<file path="src/rtl/tcp_stream_encoder.sv">
// rtl/tcp_stream_encoder.sv - TCP segment word-stream encoder with checksum; TCP_ENC_TIMESTAMP_EN enables the timestamp option
module tcp_stream_encoder #(
  parameter int LEN_W      = 16,
  parameter int PSEUDO_HDR = 1
) (
  input  logic             clk,
  input  logic             reset,
  input  logic             start,
  input  logic [15:0]      src_port,
  input  logic [15:0]      dest_port,
  input  logic [31:0]      seq_num,
  input  logic [31:0]      ack_num,
  input  logic             f_urg,
  input  logic             f_ack,
  input  logic             f_psh,
  input  logic             f_rst,
  input  logic             f_syn,
  input  logic             f_fin,
  input  logic [15:0]      window,
  input  logic [15:0]      urg_ptr,
  input  logic [31:0]      src_ip,
  input  logic [31:0]      dst_ip,
  input  logic [2:0]       option_av,
  input  logic [15:0]      mss,
  input  logic [7:0]       scale_wnd,
  input  logic [63:0]      time_stp,
  input  logic [LEN_W-1:0] len,
  input  logic [31:0]      data,
  input  logic             data_av,
  output logic             data_rd,
  input  logic             out_rdy,
  output logic [31:0]      pkg_data,
  output logic             wr_en,
  output logic [15:0]      checksum_out,
  output logic             fin
);

  typedef enum logic [2:0] {S_IDLE, S_HDR, S_OPT, S_DATA, S_FOLD1, S_FOLD2, S_DONE} state_t;

  localparam logic [LEN_W-1:0] REM_ONE = {{(LEN_W-1){1'b0}}, 1'b1};

  state_t           state_q, state_d;
  logic [2:0]       idx_q, idx_d;
  logic [LEN_W-1:0] rem_q, rem_d;
  logic [31:0]      acc_q, acc_d;
  logic [31:0]      pkg_q, pkg_d;
  logic             wr_en_q, wr_en_d;
  logic             fin_q, fin_d;
  logic [15:0]      csum_q, csum_d;

  logic [15:0]      src_port_q, dest_port_q, window_q, urg_ptr_q, mss_q;
  logic [31:0]      seq_q, ack_q, src_ip_q, dst_ip_q;
  logic [5:0]       flags_q;
  logic [7:0]       scale_q;
  logic [LEN_W-1:0] len_q;
  logic             opt_mss_q, opt_ws_q, opt_ts;

  logic [2:0]       opt_n;
  logic [3:0]       doff;
  logic [LEN_W:0]   len_p3, tcp_len;
  logic [LEN_W-1:0] data_words;
  logic [31:0]      pseudo_sum, fold_acc;
  logic [31:0]      hdr_word, opt_word, data_word, word;
  logic             word_vld;
  logic             ld;

  // Capture the segment description when a segment is started from IDLE
  always_ff @(posedge clk or posedge reset) begin
    if (reset) begin
      src_port_q  <= '0;
      dest_port_q <= '0;
      seq_q       <= '0;
      ack_q       <= '0;
      flags_q     <= '0;
      window_q    <= '0;
      urg_ptr_q   <= '0;
      src_ip_q    <= '0;
      dst_ip_q    <= '0;
      opt_mss_q   <= 1'b0;
      opt_ws_q    <= 1'b0;
      mss_q       <= '0;
      scale_q     <= '0;
      len_q       <= '0;
    end else if (state_q == S_IDLE && start) begin
      src_port_q  <= src_port;
      dest_port_q <= dest_port;
      seq_q       <= seq_num;
      ack_q       <= ack_num;
      flags_q     <= {f_urg, f_ack, f_psh, f_rst, f_syn, f_fin};
      window_q    <= window;
      urg_ptr_q   <= urg_ptr;
      src_ip_q    <= src_ip;
      dst_ip_q    <= dst_ip;
      opt_mss_q   <= option_av[0];
      opt_ws_q    <= option_av[1];
      mss_q       <= mss;
      scale_q     <= scale_wnd;
      len_q       <= len;
    end
  end

`ifdef TCP_ENC_TIMESTAMP_EN
  logic        opt_ts_q;
  logic [63:0] ts_q;
  logic [2:0]  ts_idx;

  // Capture the timestamp option alongside the rest of the segment
  always_ff @(posedge clk or posedge reset) begin
    if (reset) begin
      opt_ts_q <= 1'b0;
      ts_q     <= '0;
    end else if (state_q == S_IDLE && start) begin
      opt_ts_q <= option_av[2];
      ts_q     <= time_stp;
    end
  end

  assign opt_ts = opt_ts_q;
  assign ts_idx = idx_q - ({2'b0, opt_mss_q} + {2'b0, opt_ws_q});
`else
  logic unused_ts;
  assign opt_ts    = 1'b0;
  assign unused_ts = ^{time_stp, option_av[2]};
`endif

  assign opt_n      = {2'b0, opt_mss_q} + {2'b0, opt_ws_q} + (opt_ts ? 3'd3 : 3'd0);
  assign doff       = 4'd5 + {1'b0, opt_n};
  assign len_p3     = {1'b0, len_q} + {{(LEN_W-1){1'b0}}, 2'b11};
  assign data_words = {1'b0, len_p3[LEN_W:2]};
  assign tcp_len    = {{(LEN_W-5){1'b0}}, doff, 2'b00} + {1'b0, len_q};
  assign pseudo_sum = {16'h0, src_ip_q[31:16]} + {16'h0, src_ip_q[15:0]}
                    + {16'h0, dst_ip_q[31:16]} + {16'h0, dst_ip_q[15:0]}
                    + 32'd6 + {{(31-LEN_W){1'b0}}, tcp_len};
  assign fold_acc   = {16'h0, acc_q[15:0]} + {16'h0, acc_q[31:16]};
  // The output register may take a new word when it is empty or being drained
  assign ld         = !wr_en_q || out_rdy;

  // Fixed header word selected by the word index
  always_comb begin
    hdr_word = 32'h0;
    case (idx_q)
      3'd0:    hdr_word = {src_port_q, dest_port_q};
      3'd1:    hdr_word = seq_q;
      3'd2:    hdr_word = ack_q;
      3'd3:    hdr_word = {doff, 6'b0, flags_q, window_q};
      3'd4:    hdr_word = {16'h0000, urg_ptr_q};
      default: hdr_word = 32'h0;
    endcase
  end

  // Option words are packed back to back in MSS, window-scale, timestamp order
  always_comb begin
    opt_word = 32'h0;
    if (opt_mss_q && idx_q == 3'd0) begin
      opt_word = {16'h0204, mss_q};
    end else if (opt_ws_q && idx_q == {2'b0, opt_mss_q}) begin
      opt_word = {24'h010303, scale_q};
    end
`ifdef TCP_ENC_TIMESTAMP_EN
    else if (opt_ts) begin
      case (ts_idx)
        3'd0:    opt_word = 32'h0101080A;
        3'd1:    opt_word = ts_q[63:32];
        3'd2:    opt_word = ts_q[31:0];
        default: opt_word = 32'h0;
      endcase
    end
`endif
  end

  // Zero the bytes of the final payload word that lie beyond len
  always_comb begin
    data_word = data;
    if (rem_q == REM_ONE) begin
      case (len_q[1:0])
        2'd1:    data_word = {data[31:24], 24'h0};
        2'd2:    data_word = {data[31:16], 16'h0};
        2'd3:    data_word = {data[31:8], 8'h0};
        default: data_word = data;
      endcase
    end
  end

  // Segment sequencing, word emission and checksum accumulation
  always_comb begin
    state_d  = state_q;
    idx_d    = idx_q;
    rem_d    = rem_q;
    acc_d    = acc_q;
    pkg_d    = pkg_q;
    wr_en_d  = wr_en_q;
    fin_d    = 1'b0;
    csum_d   = csum_q;
    word     = 32'h0;
    word_vld = 1'b0;
    data_rd  = 1'b0;
    if (ld) wr_en_d = 1'b0;
    case (state_q)
      S_IDLE: begin
        if (start) begin
          state_d = S_HDR;
          idx_d   = 3'd0;
          acc_d   = 32'h0;
        end
      end
      S_HDR: begin
        if (ld) begin
          word     = hdr_word;
          word_vld = 1'b1;
          idx_d    = idx_q + 3'd1;
          if (idx_q == 3'd0 && PSEUDO_HDR != 0) acc_d = acc_q + pseudo_sum;
          if (idx_q == 3'd4) begin
            idx_d = 3'd0;
            rem_d = data_words;
            if (opt_n != 3'd0)                     state_d = S_OPT;
            else if (data_words != '0)             state_d = S_DATA;
            else                                   state_d = S_FOLD1;
          end
        end
      end
      S_OPT: begin
        if (ld) begin
          word     = opt_word;
          word_vld = 1'b1;
          idx_d    = idx_q + 3'd1;
          if (idx_q == opt_n - 3'd1) begin
            state_d = (data_words != '0) ? S_DATA : S_FOLD1;
          end
        end
      end
      S_DATA: begin
        data_rd = ld;
        if (ld && data_av) begin
          word     = data_word;
          word_vld = 1'b1;
          rem_d    = rem_q - REM_ONE;
          if (rem_q == REM_ONE) state_d = S_FOLD1;
        end
      end
      S_FOLD1: begin
        acc_d   = fold_acc;
        state_d = S_FOLD2;
      end
      S_FOLD2: begin
        acc_d = fold_acc;
        if (ld) begin
          state_d = S_DONE;
          fin_d   = 1'b1;
          csum_d  = ~fold_acc[15:0];
        end
      end
      S_DONE: begin
        state_d = S_IDLE;
      end
      default: state_d = S_IDLE;
    endcase
    if (word_vld) begin
      pkg_d   = word;
      wr_en_d = 1'b1;
      acc_d   = acc_d + {16'h0, word[31:16]} + {16'h0, word[15:0]};
    end
  end

  // State, accumulator and output registers
  always_ff @(posedge clk or posedge reset) begin
    if (reset) begin
      state_q <= S_IDLE;
      idx_q   <= '0;
      rem_q   <= '0;
      acc_q   <= '0;
      pkg_q   <= '0;
      wr_en_q <= 1'b0;
      fin_q   <= 1'b0;
      csum_q  <= '0;
    end else begin
      state_q <= state_d;
      idx_q   <= idx_d;
      rem_q   <= rem_d;
      acc_q   <= acc_d;
      pkg_q   <= pkg_d;
      wr_en_q <= wr_en_d;
      fin_q   <= fin_d;
      csum_q  <= csum_d;
    end
  end

  assign pkg_data     = pkg_q;
  assign wr_en        = wr_en_q;
  assign checksum_out = csum_q;
  assign fin          = fin_q;

endmodule

</file>
<file path="config.mk">
export PLATFORM = ihp-sg13g2
export DESIGN_NAME = tcp_stream_encoder
export DESIGN_NICKNAME = d
export VERILOG_FILES = /design/src/rtl/tcp_stream_encoder.sv
export SDC_FILE = /design/constraint.sdc
export NUM_CORES = 1
export LEC_CHECK = 0
export BUFFER_PORTS_ARGS = -buffer_cell sg13g2_buf_2
export CAP_MARGIN = 20
export CELL_PAD_IN_SITES_DETAIL_PLACEMENT = 1
export CELL_PAD_IN_SITES_GLOBAL_PLACEMENT = 2
export CORE_AREA = 25 25 361 364
export DETAILED_ROUTE_END_ITERATION = 12
export DIE_AREA = 0 0 386 389
export HOLD_SLACK_MARGIN = 0.06
export PLACE_DENSITY = 0.93
export SLEW_MARGIN = 5
export SYNTH_ARGS = -nofsm -noshare
export SYNTH_HDL_FRONTEND = slang
export SYNTH_SLANG_ARGS = --single-unit
export TNS_END_PERCENT = 1
</file>
<file path="constraint.sdc">
create_clock -name clk -period 8.6 [get_ports clk]
set_input_delay 0.86 -clock clk [delete_from_list [all_inputs] [get_ports clk]]
set_output_delay 0.86 -clock clk [all_outputs]
set_load 0.02 [all_outputs]
</file>
Yosys cells after proc, flatten, opt, wreduce, memory -nomap -nowiden
Index checks and enable logic that the tools add are counted.
Word-level totals
  input port bits: 342
  logic and storage cells: 122
  bits in registers: 344
  output and inout bits: 51
Operators by class
  mux-type cells: 41
  bitwise gates (word level): 1
  equal/unequal tests: 23
  add/subtract/negate cells: 16
  reduce and logical (&&, ||, !) cells: 19
Operator list (number)
  2-to-1 mux 32 bit: 7
  one-hot mux 32 bit (3 select lines): 2
  one-hot mux 32 bit (5 select lines): 1
  one-hot mux 24 bit (3 select lines): 1
  adder 32 x 16 -> 32 bit: 2
  2-to-1 mux 16 bit: 3
  2-to-1 mux 3 bit: 14
  adder 16 x 16 -> 17 bit: 2
  adder 32 x 21 -> 32 bit: 1
  one-hot mux 16 bit (2 select lines): 1
  2-to-1 mux 26 bit: 1
  2-to-1 mux 25 bit: 1
  2-to-1 mux 24 bit: 1
  adder 20 x 17 -> 21 bit: 1
  adder 19 x 3 -> 20 bit (second input constant): 1
  adder 18 x 16 -> 19 bit: 1
  adder 17 x 16 -> 18 bit: 1
  one-hot mux 3 bit (6 select lines): 1
  adder 16 x 2 -> 17 bit (second input constant): 1
  adder 6 x 16 -> 17 bit: 1
  == test 16 x 1 -> 1 bit (second input constant): 1
  inequality test 2 bit (second input constant): 8
  inverter 16 bit: 1
  nonzero test 16 bit: 1
  other kinds (25): 45

Logic depth before layout (Yosys ltp)
Gate-level depths: netlist (run 1).
  word-level depth: 12
  gate-level depth with buffers: 34
  depth with buffers taken out: 22

Worst setup path before layout (run 1)
Ideal clock, no wire load.
  kind: input port to flip-flop
  start point: input port out_rdy
  end point: register acc_q[31]
  setup time: 135 ps
  data arrival time: 3973 ps
  stages: 30
  setup slack: 4491 ps
  cells stage by stage: nand2b_1 -> buf_1 -> nand2_1 -> nand2b_1 -> a21oi_1 -> buf_1 -> a221oi_1 -> buf_1 -> xor2_1 -> nor2b_1 -> o21ai_1 -> nand4_1 -> a221oi_1 -> buf_2 -> a22oi_1 -> a22oi_1 -> buf_2 -> nor2b_1 -> a21oi_1 -> a21o_1 -> a221oi_1 -> o21ai_1 -> buf_4 -> a22oi_1 -> o21ai_1 -> buf_4 -> nor4_2 -> buf_8 -> a221oi_1 -> nor4_2
Between the ends
  word-level cells in the longest chain between the ends: 7
  elaborated cells between the ends (all ways): 14
Ends and longest elaborated chain
  from (decl): line 31  | input logic out_rdy,
  logical OR 1 bit *: line 136  | assign ld = !wr_en_q || out_rdy;
  logical AND 1 bit: line 233  | if (ld && data_av) begin
  2-to-1 mux 32 bit: line 233
  one-hot mux 32 bit (3 select lines): line 198  | case (state_q)
  adder 32 x 16 -> 32 bit (2 in a row): line 260  | acc_d = acc_d + {16'h0, word[31:16]} + {16'h0, word[15:0]};
  2-to-1 mux 32 bit *: line 257  | if (word_vld) begin
  via acc_d[31]: line 45  | logic [31:0] acc_q, acc_d;
  to (signal assigned): line 270  | acc_q <= '0;
  to (signal assigned): line 279  | acc_q <= acc_d;
  to (decl): line 45
The timed path passes the listed nets; every way through them passes the cells marked *.
A chain may end at the register's enable or synchronous reset.

Final worst setup path (run 1)
  start point: register acc_q[3]
  end point: register acc_q[28]
Between the ends
  word-level cells in the longest chain between the ends: 7
  elaborated cells between the ends (all ways): 9
Ends and longest elaborated chain
  adder 32 x 21 -> 32 bit: line 211  | if (idx_q == 3'd0 && PSEUDO_HDR != 0) acc_d = acc_q + pseudo_sum;
  2-to-1 mux 32 bit: line 211
  2-to-1 mux 32 bit: line 207  | if (ld) begin
  one-hot mux 32 bit (3 select lines) *: line 198
  adder 32 x 16 -> 32 bit (2 in a row): line 260
  2-to-1 mux 32 bit *: line 257
  via acc_d[28]: line 45
Marks and branches as above.

==> results of run 1 <==
==> final cells by class <==
| cell class | count | area [um^2] | share of cell area [%] |
|---|---|---|---|
| Clock buffer | 57 | 2590 | 5.50 |
| Inverter | 84 | 459 | 0.977 |
| Multi-Input combinational cell | 1998 | 22700 | 48.4 |
| Sequential cell | 344 | 16900 | 35.9 |
| Timing Repair Buffer | 517 | 4350 | 9.25 |
==> through the flow <==
step,cell area [um^2],hold WS [ns],std cells
floorplan,42500,0.269,2734
global placement,44400,0.275,2943
detailed placement,44400,0.283,2943
CTS,47000,0.289,3000
global route,47000,0.300,3000
finish,47000,0.289,3000
==> worst min-delay path by stage <==
stage | from | to
floorplan | rem_q[7]$_DFFE_PP0P_ | rem_q[7]$_DFFE_PP0P_
global placement | pkg_data[26]$_DFFE_PP0P_ | pkg_data[26]$_DFFE_PP0P_
detailed placement | pkg_data[4]$_DFFE_PP0P_ | pkg_data[4]$_DFFE_PP0P_
CTS | pkg_data[4]$_DFFE_PP0P_ | pkg_data[4]$_DFFE_PP0P_
global route | pkg_data[4]$_DFFE_PP0P_ | pkg_data[4]$_DFFE_PP0P_
finish | rem_q[7]$_DFFE_PP0P_ | rem_q[7]$_DFFE_PP0P_
==> critical path: cells and delay by family, from the launching register on <==
kind | cells | cell delay, ns
buf+inv | 1 | 0.15
compound gates | 9 | 2.62
xor+xnor | 3 | 0.42
simple gates | 8 | 1.45
mux | 1 | 0.25
flops | 1 | 0.31
==> logic make-up after synthesis <==
kind of cell	after synthesis	share of synthesized area [%]
xor gates and xnor gates	249	8.51
AOI/OAI and AO/OA	625	15.2
DFF	344	39.7
muxes	286	12.6
and+or+nand+nor	838	17.1
buffers and inverters	392	6.85
==> flip-flops by register name (all words and copies together), names as in the netlist <==
| register | flops |
|---|---|
| acc_q | 32 |
| ack_q | 32 |
| dst_ip_q | 32 |
| pkg_data | 32 |
| seq_q | 32 |
| src_ip_q | 32 |
| checksum_out | 16 |
| dest_port_q | 16 |
| len_q | 16 |
| mss_q | 16 |
| rem_q | 16 |
| src_port_q | 16 |
| urg_ptr_q | 16 |
| window_q | 16 |
| scale_q | 8 |
| flags_q | 6 |
| idx_q | 3 |
| state_q | 3 |
| fin | 1 |
| opt_mss_q | 1 |
| opt_ws_q | 1 |
| wr_en | 1 |
==> per-layer routing <==
layer / global-route usage (%) / share of wire [%]
Metal2: 22.3 / 52
Metal3: 15.7 / 46
Metal4: 0.136 / 1.9
Metal5: 0 / 0.011
==> placed cells by master, fill, tap and decap left out, types with 9 or more instances in the layout <==
cell type and instances:
nor4_1 22, inv_1 83, a22oi_1 94, a21o_1 87
nor2b_1 36, a21oi_1 179, nand2b_1 41, nand3_1 47
mux2_1 278, buf_16 57, dfrbpq_1 344, buf_1 190
xor2_1 52, or3_1 14, buf_2 327, and4_1 14
nand4_1 22, or2_1 36, or4_1 9, a221oi_1 58
o21ai_1 205, xnor2_1 197, and3_1 16, nand3b_1 10
nor3_1 70, nor2_1 219, nand2_1 197, and2_1 71
==> reports/metrics.yaml, run 1 <==
yosysTopAreaCell: "dfrbpq_1"
place_congestion: 0.589
tap_cells: 0
path_clk_slew_ns: 0.03
grt_usage_pct: 9.40
fin_worst_skew_ns: 0.0140
drt_iter0_drc: 1148
fmax_mhz: 188
drc: 0
drive_above_1_share_pct: 13.4
initial_core_util_pct: 37.6
layout.nets: 3339
via_count: 20091
clock-sinks: 344
io_pins: 393
min_path_type: "flop to flop"
synthTopCellsByCount: "dfrbpq_1 (344), mux2_1 (278), buf_1 (256)"
hpwl_um: 90700
wl_metal3_um: 51400
r2r_end: "acc_q[28]$_DFF_PP0_"
die_x_um: 386
utilization_pct: 41.6
synth_seq_area_share_pct: 39.7
cts_resized: 0
antenna_found_initial: 0
syn-cell-area_mm2: 0.0425
reg2reg_from: "acc_q[3]$_DFF_PP0_"
fillers: 7810
ys_top_cells_by_area: "dfrbpq_1 (40%), mux2_1 (12%), xnor2_1 (6.7%)"
crit_chain: "a21o_1 -> nor2b_1 -> xnor2_1 -> xnor2_1 -> a21oi_1 -> nor3_1 -> mux2_1 -> a221oi_1 -> nor3_2 -> o21ai_1 -> a221oi_1 -> nor2_1 -> xnor2_1 -> a221oi_1 -> a21oi_1 -> o21ai_1 -> nand4_1 -> o21ai_1 -> nor4_2 -> buf_1 -> nor2b_1 -> nor3_1"
wl_metal2_um: 57800
tightest_slew_ns: 0.619
routed_wl_um: 111000
synth.most_common_cell: "dfrbpq_1"
ys.flop_type: "dfrbpq_1"
syn_nets: 3076
insertion_delay_ns: 0.29
wl_per_cell_um: 37.1
worstPathArrival_ns: 5.47
rsz0062_at_grt: "no"
h-tree-depth: 3
cp-start-kind: "flop"
grt_pass1_wl_um: 163000
cts_tree: "built"
antenna_cells: 0
grt-ovfl-total: 0
dr_wl_metal4_um: 2110
critPathKind: "flop to flop"
portBuffers: 327
cp-end-kind: "flop"
drtAntennaViolNets: 0
synth_top_area_share_pct: 39.7
r2r_cells: 22
fin_crit_sh_pct: 61.8
synth_seq_cells: 344
drv_fanout: 0
setup_violations: 0
clockBufferDepth: 3
grt_pass1_vias: 21132
syn_inst: 2734
area_growth_pct: 10.5
path_max_fanout: 8
postSynthAreaPerCell_um2: 15.5
dp_slack_ns: 3.11
die_height_um: 389
layout_min_cycle_time_ns: 5.31
coreArea_mm2: 0.113
postCtsHoldBufs: 0
crit_end: "acc_q[28]$_DFF_PP0_"
die_area_mm2: 0.150
drv_slew: 0
hold_viol: 0
tns_ns: 0
numCtsBuffers: 52
synthDistinctLibCells: 39
fp-row-count: 89
dr.pass1.iters: 5
timing.slew.headroom_pct: 75.3
finalWorstSetupSlack_ns: 3.29
vias_per_cell: 6.70
slowest_stage: "a221oi_1"
whs_path_depth: 2
r2r_slack_ns: 3.29
cts_root_buf: "buf_16"
critPathMaxStageDelay_ns: 0.52
cts_setup_buffers: 0
required_ns: 8.76
startpoint: "acc_q[3]$_DFF_PP0_"
ys_warn_count: 1
run_status: "finished, final reports clean"
maxCapViolCount: 0
grt_max_degree: 9
Power of run 1 is left out: the tool's default activity adds up to more than one toggle a clock period on the data nets, which glitch-free logic cannot reach.
==> run 2, diff against run 1 <==
Settings changed: ABC_AREA set to 1, CORE_AREA 25 25 361 364 to 25 25 365 368, DIE_AREA 0 0 386 389 to 0 0 390 393, PLACE_DENSITY 0.93 to 0.89.
Clock period 8.6 ns to 4.3 ns, I/O delays scaled along.
==> reports/metrics.yaml, run 2 <==
run_status: "finished, final reports clean"
clockBufferDepth: 3  # unchanged
coreArea_mm2: 0.115  # +2.3%
synth_seq_cells: 344  # unchanged
io_pins: 393  # unchanged
timing.slew.headroom_pct: 78.8  # +3.5 points
hpwl_um: 82500  # -9.1%
vias_per_cell: 5.90  # -12%
slowest_stage: "dfrbpq_1"
synth_compound_area_share_pct: 10.9  # -4.4 points
place_congestion: 0.579  # -1.6%
yosysTopAreaCell: "dfrbpq_1"
r2r_end: "acc_q[31]$_DFF_PP0_"
dr_wl_metal4_um: 874  # -58%
crit_end: "acc_q[31]$_DFF_PP0_"
muxShareOfSynthArea_pct: 8.01  # -4.6 points
critPathMaxStageDelay_ns: 0.20  # -0.32 ns
cts_root_buf: "buf_16"
r2r_slack_ns: 0.24  # -3.05 ns
antenna_found_initial: 0  # unchanged
dr.pass1.iters: 5  # unchanged
final_common_cell: "nand2_1"
syn_inst: 2562  # -6.3%
ys_warn_count: 1  # unchanged
startpoint: "src_ip_q[17]$_DFFE_PP0P_"
fp-row-count: 90  # +1.1%
via_count: 18032  # -10%
worstPathArrival_ns: 4.23  # -1.24 ns
syn_nets: 2904  # -5.6%
maxCapViolCount: 0  # unchanged
grt_max_degree: 9  # unchanged
die_area_mm2: 0.153  # +2.1%
layout_min_cycle_time_ns: 4.06  # -1.25 ns
tightest_slew_ns: 0.531  # -0.0881 ns
ys.flop_type: "dfrbpq_1"
reg2reg_from: "src_ip_q[17]$_DFFE_PP0P_"
portBuffers: 327  # unchanged
die_x_um: 390  # +1.0%
postCtsHoldBufs: 0  # unchanged
synth_comb_area_leader: "simple AND/OR/NAND/NOR gates"
wl_metal2_um: 48400  # -16%
grt_pass1_wl_um: 145000  # -11%
r2r_cells: 42  # +91%
grt_pass1_vias: 19502  # -7.7%
fmax_mhz: 246  # +31%
synth_seq_area_share_pct: 44.6  # +4.9 points
synth.most_common_cell: "nand2_1"
wl_metal3_um: 50400  # -1.9%
numCtsBuffers: 52  # unchanged
synthTopCellsByCount: "nand2_1 (463), dfrbpq_1 (344), inv_1 (254)"
synth_top_area_share_pct: 44.6  # +4.9 points
path_common_cell: "nand2_2"
tap_cells: 0  # unchanged
synth_xor_area_share_pct: 7.45  # -1.1 points
required_ns: 4.47  # -4.29 ns
area_growth_pct: 17.0
grt_usage_pct: 8.22  # -1.2 points
drt_iter0_drc: 813  # -29%
layout.nets: 3393  # +1.6%
synthDistinctLibCells: 32  # -18%
fillers: 8298  # +6.2%
seq_area_mm2: 0.0169  # +0.18%
routed_wl_um: 99700  # -10%
syn-cell-area_mm2: 0.0378  # -11%
cp-end-kind: "flop"
setup_violations: 0  # unchanged
cts_tree: "built"
h-tree-depth: 3  # unchanged
insertion_delay_ns: 0.29  # about the same
ys_top_cells_by_area: "dfrbpq_1 (45%), nand2_1 (8.9%), mux2_1 (8.0%)"
drv_slew: 0  # unchanged
placed_cells: 2927  # -0.54%
synth-simple-area-share_pct: 22.0  # +4.9 points
fin_crit_sh_pct: 94.5  # +33 points
hold_viol: 0  # unchanged
path_clk_slew_ns: 0.03  # about the same
grt-ovfl-total: 0  # unchanged
drc: 0  # unchanged
drv_fanout: 0  # unchanged
antenna_cells: 0  # unchanged
die_height_um: 393  # +1.0%
initial_core_util_pct: 32.8  # -4.9 points
critPathKind: "flop to flop"
wl_per_cell_um: 32.6  # -12%
path_max_fanout: 6  # -2
clock-sinks: 344  # unchanged
postSynthAreaPerCell_um2: 14.8  # -5.0%
final_cells: 3054  # +1.8%
drtAntennaViolNets: 0  # unchanged
min_path_type: "flop to flop"
drive_above_1_share_pct: 17.4  # +4.1 points
multi_input_area_mm2: 0.0185  # -19%
fin_worst_skew_ns: 0.00955  # -0.00449 ns
cp-start-kind: "flop"
layout_common_cells: "nand2_1 (427), buf_2 (338), dfrbpq_1 (327), inv_1 (248), buf_1 (247)"
run 2: cell types whose count changed after synthesis, sizes merged, moves of 33 or more:
cell    previous run  this run
o21ai            205        97
a21o              87        35
and2              71        32
xnor2            197       102
xor2              52        92
inv               84       259
nand3             47       145
or2               36         3
buf              308       151
nand2            198       513
nor3              74        15
mux2             278       167
a221oi            58         7
run 2: logic make-up after synthesis:
kind of cell	count (synthesis)
AND/OR/NAND/NOR	1027
XOR/XNOR	194
AO/OA/AOI/OAI	420
flip-flops	344
multiplexers	167
buffers and inverters	410
run 2: critical path: cells and delay by family (launching register included):
family | cells | cell delay, ns
and+or+nand+nor | 34 | 2.69
AOI/OAI and AO/OA | 3 | 0.45
xor gates and xnor gates | 2 | 0.32
buffers and inverters | 3 | 0.27
DFF | 1 | 0.20
run 2: through the flow:
stage                     utilization [%]  hold WS [ns]  setup TNS (ns)  cell area (um^2)  setup WS [ns]
after floorplan                         -         0.268               0             37800          0.739
after global placement               35.4         0.287               0             40900          0.142
after detailed placement             35.4         0.294               0             40900         0.0669
after CTS                            37.7         0.253               0             43500         0.0573
after global routing                 38.3         0.256          -0.454             44200         -0.102
final                                38.3         0.300               0             44200          0.238
run 2: per-layer routing:
metal | vias up | track usage (%) | part of all wire, %
Metal5 | - | 0 | 0
Metal4 | 0 | 0 | 0.88
Metal3 | 150 | 15.2 | 51
Metal2 | 8295 | 17.8 | 49
Metal1 | 9587 | - | -
run 2: layout make-up:
cell class	count	share of cell area [%]
inverter	259	3.23
multi-input combinational	1808	41.7
timing repair buffer	586	11.0
clock buffer	57	5.84
sequential	344	38.2
run 2: how the worst min path moves through the flow:
stage | startpoint | end | slack, ns | cells after the start
after floorplan | rem_q[2]$_DFFE_PP0P_ | rem_q[2]$_DFFE_PP0P_ | 0.27 | 2
after global placement | rem_q[2]$_DFFE_PP0P_ | rem_q[2]$_DFFE_PP0P_ | 0.29 | 2
after detailed placement | checksum_out[8]$_DFFE_PP0P_ | checksum_out[8]$_DFFE_PP0P_ | 0.29 | 2
after CTS | dst_ip[2] | dst_ip_q[2]$_DFFE_PP0P_ | 0.25 | 3
after global routing | src_port[9] | src_port_q[9]$_DFFE_PP0P_ | 0.26 | 2
final | dst_ip_q[2]$_DFFE_PP0P_ | dst_ip_q[2]$_DFFE_PP0P_ | 0.30 | 2
run 2: timing repair:
item,CTS,global route
setup endpoints to repair,0,14
setup buffers,0,71
gates resized for setup,0,75
Power of run 2 is left out for the same reason.
==> run 3, diff against run 2 <==
Settings changed: CORE_AREA 25 25 365 368 to 25 25 334 337, DIE_AREA 0 0 390 393 to 0 0 359 362, PLACE_DENSITY 0.89 to 0.95.
Clock period 4.3 ns to 4.75 ns, I/O delays scaled along.
==> reports/metrics.yaml, run 3 (synthesized netlist as in run 2, its figures left out) <==
via_count: 18366  # +1.9%
run_status: "finished, final reports clean"
fp-row-count: 82  # -8.9%
top_usage_layer: "Metal2"
wl_per_cell_um: 34.6  # +5.9%
use_metal3_pct: 19.1  # +3.9 points
grt_usage_pct: 10.1  # +1.9 points
clockBufferDepth: 3  # unchanged
portBuffers: 327  # unchanged
fin_worst_skew_ns: 0.00979  # +0.000238 ns
routed_wl_um: 103000  # +3.3%
drc: 0  # unchanged
h-tree-depth: 3  # unchanged
fmax_mhz: 234  # -4.9%
grt_max_degree: 9  # unchanged
cp-start-kind: "flop"
tap_cells: 0  # unchanged
grt_pass1_vias: 20222  # +3.7%
cts_root_buf: "buf_16"
drv_slew: 0  # unchanged
die_x_um: 359  # -7.9%
path_clk_slew_ns: 0.03  # about the same
worstPathArrival_ns: 4.43  # +0.20 ns
cts_tree: "built"
hold_viol: 0  # unchanged
fillers: 6667  # -20%
clock-sinks: 344  # unchanged
cp-end-kind: "flop"
place_congestion: 0.598  # +3.2%
layout_common_cells: "nand2_1 (463), dfrbpq_1 (341), buf_2 (330), inv_1 (253), a21oi_1 (206)"
grtUsagemetal2_pct: 21.3  # +3.5 points
whs_ns: 0.303  # +0.00324 ns
placed_cells: 2908  # -0.65%
antenna_cells: 0  # unchanged
io_pins: 393  # unchanged
drtAntennaViolNets: 0  # unchanged
finalWorstSetupSlack_ns: 0.478  # +0.240 ns
grt-ovfl-total: 0  # unchanged
layout_min_cycle_time_ns: 4.27  # +0.210 ns
utilization_pct: 45.5  # +7.2 points
slowest_stage: "dfrbpq_1"
insertion_delay_ns: 0.29  # about the same
fin_crit_sh_pct: 89.9  # -4.5 points
final_cells: 2978  # -2.5%
final_common_cell: "nand2_1"
coreArea_mm2: 0.0955  # -17%
maxCapViolCount: 0  # unchanged
die_height_um: 362  # -7.9%
dp_slack_ns: 0.260  # +0.193 ns
die_area_mm2: 0.130  # -15%
antenna_found_initial: 0  # unchanged
timing.slew.headroom_pct: 71.9  # -6.9 points
layout.nets: 3317  # -2.2%
numCtsBuffers: 52  # unchanged
drive_above_1_share_pct: 15.4  # -2.0 points
tightest_slew_ns: 0.704  # +0.172 ns
grtUsagemetal4_pct: 0.0773  # +0.077 points
grt_pass1_wl_um: 151000  # +4.5%
setup_violations: 0  # unchanged
path_max_fanout: 8  # +2
drv_fanout: 0  # unchanged
hpwl_um: 84200  # +2.1%
critPathKind: "flop to flop"
required_ns: 4.91  # +0.44 ns
path_common_cell: "nand2_2"
vias_per_cell: 6.17  # +4.5%
area_growth_pct: 14.9
critPathMaxStageDelay_ns: 0.28  # +0.08 ns
initial_core_util_pct: 39.6  # +6.8 points
dr.pass1.iters: 4  # -1
min_path_type: "flop to flop"
drt_iter0_drc: 999  # +23%
run 3: area by class of cell:
class	count	area (um^2)	share of cell area (%)
multi-input combinational	1808	18300	42.1
timing repair buffer	510	4320	9.94
clock buffer	57	2590	5.95
inverter	259	1420	3.27
sequential	344	16900	38.8
run 3: path summary, 6_finish.rpt:
kind	startpoint	end	slack [ns]	cells past startpoint
max	acc_q[5]$_DFF_PP0_	acc_q[26]$_DFF_PP0_	0.48	35
min	rem_q[2]$_DFFE_PP0P_	rem_q[2]$_DFFE_PP0P_	0.30	2
max reg2reg	acc_q[5]$_DFF_PP0_	acc_q[26]$_DFF_PP0_	0.48	35
min reg2reg	rem_q[2]$_DFFE_PP0P_	rem_q[2]$_DFFE_PP0P_	0.30	2
max in group asynchronous	reset	dest_port_q[6]$_DFFE_PP0P_	2.79	8
min in group asynchronous	reset	idx_q[1]$_DFFE_PP0P_	0.63	3
run 3: per-layer routing:
metal	part of all wire [%]	wire (um)
Metal4	1.6	1670
Metal2	46	47100
Metal5	0.38	389
Metal3	52	53800
run 3: per-stage QoR:
step                      cell area, um^2  TNS, ns
final                               43500        0
after global routing                43500  -0.0556
after CTS                           43300        0
after detailed placement            40700        0
after global placement              40700        0
after floorplan                     37800        0
run 3: repair_timing:
item / 4_1_cts / 5_1_grt
setup buffers: 0 / 13
endpoints found under the setup margin: 0 / 12
hold buffers: 0 / 0
gates resized for setup: 0 / 5
run 3: critical path: cells and delay by family, from the launching register on:
family | cells | cell delay, ns
buffers and inverters | 4 | 0.42
AO/OA/AOI/OAI | 3 | 0.34
XOR/XNOR | 8 | 1.28
AND/OR/NAND/NOR | 20 | 1.84
flip-flops | 1 | 0.28
Power of run 3 is left out for the same reason.
